## config.mk

```make
export PLATFORM = ihp-sg13g2
export DESIGN_NAME = jts16_pal_dump
export DESIGN_NICKNAME = d
export VERILOG_FILES = /design/src/rtl/jts16_dbg_pkg.sv /design/src/rtl/jts16_byte_ser.sv /design/src/rtl/jts16_pal_dump.sv
export SDC_FILE = /design/constraint.sdc
export NUM_CORES = 1
export LEC_CHECK = 0
export BUFFER_PORTS_ARGS = -buffer_cell sg13g2_buf_2
export CAP_MARGIN = 20
export CORE_ASPECT_RATIO = 1.75
export CORE_MARGIN = 25
export CORE_UTILIZATION = 50
export CTS_CLUSTER_SIZE = 8
export DETAILED_ROUTE_END_ITERATION = 16
export PLACE_DENSITY = 0.73
export RECOVER_POWER = 100
export SYNTH_ARGS = -nofsm -noshare
export SYNTH_HDL_FRONTEND = slang
export SYNTH_SLANG_ARGS = --single-unit
```

## constraint.sdc

```tcl
create_clock -name clk -period 3 [get_ports clk]
set_input_delay 0.9 -clock clk [delete_from_list [all_inputs] [get_ports clk]]
set_output_delay 0.9 -clock clk [all_outputs]
set_load 0.05 [all_outputs]
```

## src/rtl/jts16_dbg_pkg.sv

```systemverilog
// Shared definitions for the palette dump reader: state encoding and palette size.
package jts16_dbg_pkg;

   localparam int unsigned PAL_AW = 11;

   typedef enum logic [2:0] {
      StIdle,
      StWaitVb,
      StRead,
      StCapt,
      StTxLo,
      StTxHi,
      StFin
   } dump_state_e;

endpackage

```

## src/rtl/jts16_byte_ser.sv

```systemverilog
// Holds one 16-bit word and presents it as two bytes, low byte first, on a
// valid/ready stream. Signals o_sent on the cycle the high byte is accepted.
module jts16_byte_ser (
   input  logic        i_clk,
   input  logic        i_rst,
   input  logic        i_load,
   input  logic [15:0] i_word,
   output logic [7:0]  o_data,
   output logic        o_valid,
   input  logic        i_ready,
   output logic        o_sent
);

   logic [15:0] r_word;
   logic        r_valid;
   logic        r_hi;
   logic        w_hs;

   assign w_hs = r_valid & i_ready;

   // Word register and byte phase; data stays stable until each byte is accepted.
   always_ff @(posedge i_clk) begin
      if (i_rst) begin
         r_word  <= '0;
         r_valid <= 1'b0;
         r_hi    <= 1'b0;
      end else if (i_load) begin
         r_word  <= i_word;
         r_valid <= 1'b1;
         r_hi    <= 1'b0;
      end else if (w_hs) begin
         if (r_hi) begin
            r_valid <= 1'b0;
            r_hi    <= 1'b0;
         end else begin
            r_hi <= 1'b1;
         end
      end
   end

   assign o_data  = r_hi ? r_word[15:8] : r_word[7:0];
   assign o_valid = r_valid;
   assign o_sent  = w_hs & r_hi;

endmodule

```

## src/rtl/jts16_pal_dump.sv

```systemverilog
// Palette dump reader: walks every palette word during vertical blank, streams
// each word as two bytes and keeps a 16-bit running sum of the words read.
module jts16_pal_dump
   import jts16_dbg_pkg::*;
#(
   parameter int unsigned AW     = PAL_AW,
   parameter int unsigned RD_LAT = 1
) (
   input  logic          clk,
   input  logic          rst,
   input  logic          LVBL,
   input  logic          start,
   output logic          busy,
   output logic          done,
   output logic          dump_en,
   output logic [AW-1:0] dump_addr,
   input  logic [15:0]   dump_dout,
   output logic [7:0]    st_data,
   output logic          st_valid,
   input  logic          st_ready,
   output logic [15:0]   checksum
);

   localparam logic [1:0] LAT_LAST = 2'(RD_LAT - 1);

   dump_state_e   r_state;
   dump_state_e   w_state_nxt;
   logic [AW-1:0] r_addr;
   logic [15:0]   r_sum;
   logic [1:0]    r_lat;

   logic w_load;
   logic w_sent;
   logic w_hs;
   logic w_last;
   logic w_lat_done;
   logic w_clr;
   logic w_inc;

   assign w_hs       = st_valid & st_ready;
   assign w_last     = (r_addr == {AW{1'b1}});
   assign w_lat_done = (r_lat == LAT_LAST);

   // State register.
   always_ff @(posedge clk) begin
      if (rst) begin
         r_state <= StIdle;
      end else begin
         r_state <= w_state_nxt;
      end
   end

   // Next state and decoded outputs.
   always_comb begin
      w_state_nxt = r_state;
      busy        = 1'b1;
      done        = 1'b0;
      dump_en     = 1'b0;
      w_load      = 1'b0;
      w_clr       = 1'b0;
      w_inc       = 1'b0;
      unique case (r_state)
         StIdle: begin
            busy = 1'b0;
            if (start) begin
               w_clr       = 1'b1;
               w_state_nxt = StWaitVb;
            end
         end
         StWaitVb: begin
            if (!LVBL) w_state_nxt = StRead;
         end
         StRead: begin
            dump_en = 1'b1;
            if (w_lat_done) w_state_nxt = StCapt;
         end
         StCapt: begin
            dump_en     = 1'b1;
            w_load      = 1'b1;
            w_state_nxt = StTxLo;
         end
         StTxLo: begin
            if (w_hs) w_state_nxt = StTxHi;
         end
         StTxHi: begin
            if (w_sent) begin
               if (w_last) begin
                  w_state_nxt = StFin;
               end else begin
                  w_inc = 1'b1;
                  // Blanking check folded in here so a word costs RD_LAT+3 cycles
                  // when LVBL stays low; otherwise park in WAITVB.
                  w_state_nxt = LVBL ? StWaitVb : StRead;
               end
            end
         end
         StFin: begin
            busy        = 1'b0;
            done        = 1'b1;
            w_state_nxt = StIdle;
         end
         default: begin
            w_state_nxt = StIdle;
         end
      endcase
   end

   // Read latency counter: counts cycles spent in READ.
   always_ff @(posedge clk) begin
      if (rst) begin
         r_lat <= '0;
      end else if (r_state == StRead && !w_lat_done) begin
         r_lat <= r_lat + 2'd1;
      end else begin
         r_lat <= '0;
      end
   end

   // Word address counter and running checksum.
   always_ff @(posedge clk) begin
      if (rst) begin
         r_addr <= '0;
         r_sum  <= '0;
      end else begin
         if (w_clr) begin
            r_addr <= '0;
            r_sum  <= '0;
         end else begin
            if (w_inc) r_addr <= r_addr + AW'(1);
            if (w_load) r_sum <= r_sum + dump_dout;
         end
      end
   end

   assign dump_addr = r_addr;
   assign checksum  = r_sum;

   jts16_byte_ser u_ser (
      .i_clk   (clk),
      .i_rst   (rst),
      .i_load  (w_load),
      .i_word  (dump_dout),
      .o_data  (st_data),
      .o_valid (st_valid),
      .i_ready (st_ready),
      .o_sent  (w_sent)
   );

endmodule

```

* Word level (Yosys, flattened, before mapping)
Index checks and enable logic that the tools add are counted.
Widths: inputs -> output; s select.
** Cells by class
- Multiplexer cells :: 22
- $mul :: 0
- Magnitude comparators :: 0
- Equal/unequal tests :: 12
- Shifts and indexed selects :: 0
- Bitwise gates (word level) :: 3
- Divide/modulo/power cells :: 0
- Add/sub/neg operators :: 3
- Reductions and logical operators :: 13
** Operators by type and width (count)
- $mux 3 :: 6
- $pmux 3 s6 :: 1
- $add 16x16->16 :: 1
- $mux 1 :: 13
- $add 11x1->11 const B :: 1
- $eq 11x11->1 const B :: 1
- $reduce_or 2->1 :: 5
- $eq 3x3->1 const B :: 3
- $mux 8 :: 1
- $eq 3x2->1 const B :: 2
- $ne 2x2->1 const B :: 3
- $reduce_and 5->1 :: 1
- $ne 2x1->1 const B :: 2
- $reduce_bool 2->1 :: 2
- $eq 3x1->1 const B :: 1
- $logic_not 3->1 :: 1
- $add 2x1->2 const B :: 1
- $and 1x1->1 :: 2
- $logic_not 2->1 :: 1
- $mux 2 :: 1
- $reduce_and 2->1 :: 1
- $logic_and 1x1->1 :: 1
- $logic_not 1->1 :: 1
- $not 1->1 :: 1
** Word-level totals
- Output and inout port bits :: 39
- Memories :: 0
- Register bits after elaboration :: 50
- Word-level logic and storage cells :: 60
- Bits in writable memories :: 0
- ROM bits :: 0
- Bits in latches :: 0

* Longest topological paths before layout
Gate-level depths: netlist of run 1.
- Depth in word-level cells :: 5
- Mapped depth :: 10

* Cells and area by module
From an unflattened synthesis of run 1, not the netlist that was laid out.
** Second synthesis, totals
- Cell total of the unflattened synthesis :: 376
- Area total of the unflattened synthesis :: 5831.3 um2
** By module, submodules not included
- jts16_pal_dump :: seq. area each 1567.6 um2, cells each 287, instances 1, area each 4036.9 um2
- jts16_byte_ser :: seq. area each 881.8 um2, cells each 89, instances 1, area each 1794.4 um2

* Worst setup path before layout of run 1
OpenSTA, ideal clock, no wires.
- Kind :: input to register
- Start point :: input dump_dout[0]
- End point :: register r_sum[15] (netlist: checksum[15])
- Data required time :: 2.882 ns
- Path slack :: 0.573 ns
- Arrival time :: 2.308 ns
- Library setup time :: 0.118 ns
- Stages on the path :: 10
- Cells stage by stage :: a22oi_1 > o21ai_1 > a21oi_1 > o21ai_1 > nand4_1 > and4_1 > nor4_2 > a21o_1 > nand4_1 > mux2_1
** Between the ends
- Longest elaborated chain between the ends :: 1
** Ends and longest elaborated chain
- start, declared :: RTL line jts16_pal_dump.sv:17 : input logic [15:0] dump_dout,
- $add 16x16->16 :: RTL line jts16_pal_dump.sv:130 : if (w_load) r_sum <= r_sum + dump_dout;
- end signal, assigned :: RTL line jts16_pal_dump.sv:130
- end, declared :: RTL line jts16_pal_dump.sv:29 : logic [15:0] r_sum;
No other way between the ends.
A chain may end at the register's enable or synchronous reset.

* Final worst setup path of run 1
Same ends and word-level chain as after synthesis.

==> results of run 1 <==
==> logic make-up (layout without fill, tap and decap cells) <==
kind of cell / Yosys count / in the layout / share of synthesized area
and+or+nand+nor: 169 / 169 / 0.263
AOI/OAI and AO/OA: 71 / 71 / 0.127
DFF: 50 / 50 / 0.444
xor gates and xnor gates: 36 / 36 / 0.0946
buffers and inverters: 34 / 113 / 0.0407
muxes: 9 / 9 / 0.0296
other: 1 / 50 / 0.00131
==> sequential cells by signal (all words and copies together), names as in the netlist <==
register       count
checksum          16
u_ser.r_word      16
dump_addr         11
r_state            3
r_lat              2
u_ser.o_valid      1
u_ser.r_hi         1
==> how the worst max path moves through the flow <==
| stage | startpoint | to | cells past startpoint |
|---|---|---|---|
| floorplan | dump_dout[0] | checksum[15] | 10 |
| global placement | dump_dout[1] | checksum[15] | 11 |
| detailed placement | dump_dout[0] | checksum[15] | 11 |
| CTS | dump_dout[0] | checksum[15] | 11 |
| global route | dump_dout[0] | checksum[15] | 11 |
| finish | dump_dout[0] | checksum[15] | 11 |
==> placed cells by master, fill, tap and decap left out <==
cell,instances
nand3b_1,3
nand2b_1,5
or2_1,7
a21o_1,6
nor2b_1,4
mux2_1,9
a21oi_1,34
nand3_1,10
and2_1,7
xor2_1,10
nor4_1,5
xnor2_1,26
and4_2,1
or4_1,1
a22oi_1,5
buf_4,9
or2_2,1
and3_1,4
nand2_1,46
nand4_1,10
o21ai_1,21
nor2_1,52
buf_2,15
inv_1,26
nor3_1,8
tiehi,50
a221oi_1,5
and4_1,1
or3_1,4
dfrbpq_1,50
buf_1,63
==> metal layers <==
layer   GRT usage  wire length [um]  vias to the layer above
Metal4          0               301                        0
Metal1          -                 -                     1491
Metal5          0                 0                        -
Metal3     0.0880              4420                       68
Metal2      0.178              6430                     1211
==> metrics by stage <==
| stage | hold WS (ns) | instance area [um2] | instances | total power (uW) |
|---|---|---|---|---|
| 3_5_place_dp | 0.271 | 6440 | 483 | 1240 |
| 3_3_place_gp | 0.253 | 6440 | 483 | 1240 |
| 4_1_cts | 0.286 | 6600 | 498 | 1510 |
| 5_1_grt | 0.308 | 6510 | 498 | 1560 |
| 2_1_floorplan | 0.277 | 5880 | 419 | 1160 |
| 6_report | 0.282 | 6510 | 498 | 1490 |
==> power groups by stage <==
stage / sequential (uW) / clock, uW / combinational, uW
2_1_floorplan: 981 / 0 / 180
6_report: 961 / 273 / 259
4_1_cts: 961 / 283 / 268
3_3_place_gp: 973 / 0 / 263
5_1_grt: 963 / 308 / 289
3_5_place_dp: 975 / 0 / 266
==> critical path: stages <==
cell     delay [ns]
buf_1          0.08
a22oi_1        0.09
o21ai_1        0.21
a21oi_1        0.17
o21ai_1        0.19
nand4_1        0.26
and4_2         0.17
nor4_1         0.25
a21o_1         0.14
nand4_1        0.11
mux2_1         0.15
==> final cells by class <==
| type | instances | area share |
|---|---|---|
| clock buffers | 9 | 0.0201 |
| clock inverters | 6 | 0.00502 |
| inverters | 20 | 0.0167 |
| multi-input cells | 285 | 0.435 |
| flip-flops and latches | 50 | 0.376 |
| tie cells | 50 | 0.0558 |
| repair buffers | 78 | 0.0912 |
==> impl_metrics.env, run 1 <==
export IMPL_taps=0
export IMPL_r2r_cells=10
export IMPL_cts_resized=0
export IMPL_multi_input_area_um2=2830
export IMPL_hpwl_um=9030
export IMPL_firstDrtPassIters=4
export IMPL_leakage_uw=0.275
export IMPL_die_w_um=129
export IMPL_path_clk_slew_ns=0.05
export IMPL_clk_latency_ns=0.25
export IMPL_antenna_found_initial=0
export IMPL_p_sw_frac=0.235
export IMPL_area_growth_pct=17.8
export IMPL_post_place_ws_ns=0.306
export IMPL_grt_pass1_vias=2682
export IMPL_rrSetupSlack_ns=0.90
export IMPL_worst_path_max_fanout=5
export IMPL_yosysWarnings=1
export IMPL_hold_viol_final=0
export IMPL_row_count=36
export IMPL_fin_nets=515
export IMPL_groute_usage_overall=0.0645
export IMPL_fin_setup_tns_ns=0
export IMPL_synthesis_area_um2=5520
export IMPL_cts_setup_buffers=0
export IMPL_vias=2770
export IMPL_grt_max_degree=9
export IMPL_p_seq_frac=0.644
export IMPL_antenna_left=0
export IMPL_nFillCells=635
export IMPL_ys_top_cells_by_area="dfrbpq_1 44%, nor2_1 6.8%, xnor2_1 6.8%"
export IMPL_min_path_type="reg2reg"
export IMPL_min_period_over_period=0.869
export IMPL_cp_arrival_ns=2.74
export IMPL_ys_ff_latch=50
export IMPL_relSlewSlack=0.887
export IMPL_combinationalPowerShare=0.173
export IMPL_wirelength_um=11200
export IMPL_synth_seq_area_share=0.444
export IMPL_drv_cap=0
export IMPL_avgSynthCellArea_um2=14.9
export IMPL_synth_main_ff_cell="dfrbpq_1"
export IMPL_synth_most_common_cell="nor2_1"
export IMPL_overflow=0
export IMPL_cts_tree="done"
export IMPL_fp_dieH_um=189
export IMPL_drv_fanout=0
export IMPL_slew_violations=0
export IMPL_initial_core_util=0.516
export IMPL_cts_root_buf="buf_4"
export IMPL_p_sw_uw=351
export IMPL_min_to="r_lat[1]"
export IMPL_p_int_uw=1140
export IMPL_worst_slew_pin_slew_ns=0.282
export IMPL_synthCells=370
export IMPL_rsz0062_at_grt="no"
export IMPL_ys_top_cells_by_count="52 x nor2_1, 50 x dfrbpq_1, 46 x nand2_1"
export IMPL_ir_drop_uv=3800
export IMPL_worstSetupPathType="in2reg"
export IMPL_ios=60
export IMPL_worstHoldStart="r_state[0]"
export IMPL_regArea_um2=2450
export IMPL_die_area_um2=24500
export IMPL_yosysTopAreaCell="dfrbpq_1"
export IMPL_worst_setup_path_start_kind="input pin"
export IMPL_cts_made_buffers=9
export IMPL_p_clk_frac=0.183
export IMPL_gp_congestion=0.500
export IMPL_powerDensity_nw_per_um2=229
export IMPL_grt_pass1_wl_um=17500
export IMPL_dr_first_iter_drc_count=186
export IMPL_reg2reg_to="checksum[15]"
export IMPL_end_kind="register"
export IMPL_holdPathStages=1
export IMPL_finalSetupViolations=0
export IMPL_h_tree_depth=3
export IMPL_fin_util=0.608
export IMPL_clockBufferDepth=2
export IMPL_postCtsHoldBufs=0
export IMPL_port_buffers=59
export IMPL_timing_final_ws_setup_ns=0.393
export IMPL_finalCriticalPeriod_ns=2.61
export IMPL_synth_top_area_share=0.444
export IMPL_drive_gt1_frac=0.0522
export IMPL_finalClockSkew_ns=0.00718
export IMPL_vias_per_cell=5.56
export IMPL_worstPathRequired_ns=3.13
export IMPL_drc=0
export IMPL_antenna_cells=0
export IMPL_core_area_um2=10700
export IMPL_max_freq_mhz=384
export IMPL_synth_cell_types=31
export IMPL_r2r_start="checksum[0]"
export IMPL_wire_per_inst_um=22.4
export IMPL_cts_sinks=50
export IMPL_status="complete, no violations"
Note: power is estimated with default switching activity, not from simulation.
==> run 2: changes to the inputs <==
--- a/config.mk
+++ b/config.mk
@@ -9,10 +9,9 @@
 export CAP_MARGIN = 20
 export CORE_ASPECT_RATIO = 1.75
 export CORE_MARGIN = 25
-export CORE_UTILIZATION = 50
+export CORE_UTILIZATION = 30
 export CTS_CLUSTER_SIZE = 8
 export DETAILED_ROUTE_END_ITERATION = 16
-export PLACE_DENSITY = 0.73
 export RECOVER_POWER = 100
 export SYNTH_ARGS = -nofsm -noshare
 export SYNTH_HDL_FRONTEND = slang
==> constraint.sdc (replaced) <==
create_clock -name clk -period 2.99 [get_ports clk]
set_input_delay 0.897 -clock clk [delete_from_list [all_inputs] [get_ports clk]]
set_output_delay 0.897 -clock clk [all_outputs]
set_load 0.05 [all_outputs]
==> impl_metrics.env, run 2 (same netlist as run 1, synthesis figures left out) <==
export IMPL_finalCriticalPeriod_ns=2.59
export IMPL_clk_latency_ns=0.18
export IMPL_ir_drop_uv=1960
export IMPL_fin_util=0.365
export IMPL_vias_per_cell=5.56
export IMPL_path_delay_family="compound AO/OA/AOI/OAI gates"
export IMPL_hold_viol_final=0
export IMPL_path_clk_slew_ns=0.03
export IMPL_h_tree_depth=3
export IMPL_crit_path_cell_trace="buf_1 -> a22oi_1 -> o21ai_1 -> a21oi_1 -> o21ai_1 -> nand4_1 -> and4_2 -> nor4_2 -> a21o_1 -> nand4_1 -> mux2_1"
export IMPL_rsz0062_at_grt="no"
export IMPL_leakage_uw=0.726
export IMPL_slew_violations=0
export IMPL_worst_setup_path_start_kind="input pin"
export IMPL_vias=2762
export IMPL_finalSetupViolations=0
export IMPL_rrSetupSlack_ns=0.98
export IMPL_dr_first_iter_drc_count=136
export IMPL_ios=60
export IMPL_cp_slowest_cell="nand4_1"
export IMPL_hpwl_um=9850
export IMPL_hold_slack_ns=0.297
export IMPL_groute_usage_overall=0.0481
export IMPL_min_path_type="reg2reg"
export IMPL_powerDensity_nw_per_um2=248
export IMPL_gp_congestion=0.507
export IMPL_regArea_um2=2450
export IMPL_fin_setup_tns_ns=0
export IMPL_cts_sinks=50
export IMPL_max_freq_mhz=387
export IMPL_cts_setup_buffers=0
export IMPL_die_w_um=153
export IMPL_placed_cell_area_um2=6430
export IMPL_r2r_cells=10
export IMPL_grt_pass1_wl_um=18500
export IMPL_fp_dieH_um=229
export IMPL_min_period_over_period=0.865
export IMPL_final_common_cell="buf_1"
export IMPL_overflow=0
export IMPL_drv_fanout=0
export IMPL_worstHoldStart="u_ser.r_word[14]"
export IMPL_worst_path_max_fanout=5
export IMPL_antenna_left=0
export IMPL_worstPathRequired_ns=3.05
export IMPL_grt_pass1_vias=2835
export IMPL_path_depth=11
export IMPL_antenna_cells=0
export IMPL_core_area_um2=18100
export IMPL_holdPathStages=2
export IMPL_final_cell_mix="61 x buf_1, 52 x nor2_1, 50 x dfrbpq_1, 50 x tiehi, 46 x nand2_1"
export IMPL_die_area_um2=35000
export IMPL_postCtsHoldBufs=0
export IMPL_wire_per_inst_um=23.9
export IMPL_cts_made_buffers=9
export IMPL_cts_root_buf="buf_8"
export IMPL_area_growth_pct=19.4
export IMPL_grt_max_degree=9
export IMPL_worst_slew_pin_slew_ns=0.375
export IMPL_min_to="u_ser.r_word[14]"
export IMPL_fin_nets=514
export IMPL_r2r_start="checksum[0]"
export IMPL_status="complete, no violations"
export IMPL_slowest_delay_ns=0.26
export IMPL_worstSetupPathType="in2reg"
export IMPL_reg2reg_to="checksum[15]"
export IMPL_finalClockSkew_ns=0.00281
export IMPL_crit_buf_inv=1
export IMPL_critical_path_startpoint="dump_dout[1]"
export IMPL_initial_core_util=0.305
export IMPL_postLayoutCellArea_um2=6600
export IMPL_cts_resized=0
export IMPL_antenna_found_initial=0
export IMPL_wirelength_um=11900
export IMPL_firstDrtPassIters=4
export IMPL_cp_arrival_ns=2.65
export IMPL_drv_cap=0
export IMPL_drc=0
export IMPL_multi_input_area_um2=2840
export IMPL_end_kind="register"
export IMPL_cts_tree="done"
export IMPL_port_buffers=59
export IMPL_row_count=47
export IMPL_relSlewSlack=0.850
export IMPL_taps=0
export IMPL_clockBufferDepth=2
export IMPL_nFillCells=1235
export IMPL_drive_gt1_frac=0.0563
==> run 2: worst max-delay path by stage <==
stage | endpoint | slack, ns
detailed placement | checksum[15] | 0.29
global placement | checksum[15] | 0.36
floorplan | checksum[15] | 0.57
global route | checksum[15] | 0.23
finish | checksum[15] | 0.40
CTS | checksum[15] | 0.48
==> run 2: area by class of cell <==
| cell class | count | share of cell area |
|---|---|---|
| Inverter | 20 | 0.0165 |
| Multi-Input combinational cell | 285 | 0.431 |
| Clock buffer | 9 | 0.0322 |
| Timing Repair Buffer | 77 | 0.0891 |
| Tie cell | 50 | 0.0550 |
| Clock inverter | 6 | 0.00495 |
| Sequential cell | 50 | 0.371 |
==> run 2: through the flow <==
stage	setup slack (ns)	total power (uW)	cells
6_report	0.403	1640	497
5_1_grt	0.225	1710	497
4_1_cts	0.479	1660	497
3_5_place_dp	0.286	1250	482
3_3_place_gp	0.357	1240	482
2_1_floorplan	0.566	1160	419
==> run 2: tightest hold or removal path, stage by stage, from the launching register on <==
cell and delay [ns]:
dfrbpq_1 0.18, nand2_1 0.03, a21oi_1 0.05
==> run 2: routing by layer <==
metal   track usage  vias to the layer above  wire, um
Metal1            -                     1499         -
Metal2        0.121                     1218      6460
Metal3       0.0712                       45      5060
Metal4      0.00697                        0       363
Metal5            0                        -         0
==> run 2: power by group <==
| group | switching, uW | internal (uW) | total (uW) |
|---|---|---|---|
| registers | 21.5 | 951 | 973 |
| clock network | 178 | 228 | 406 |
| logic | 176 | 80.9 | 257 |
| total | 375 | 1260 | 1640 |
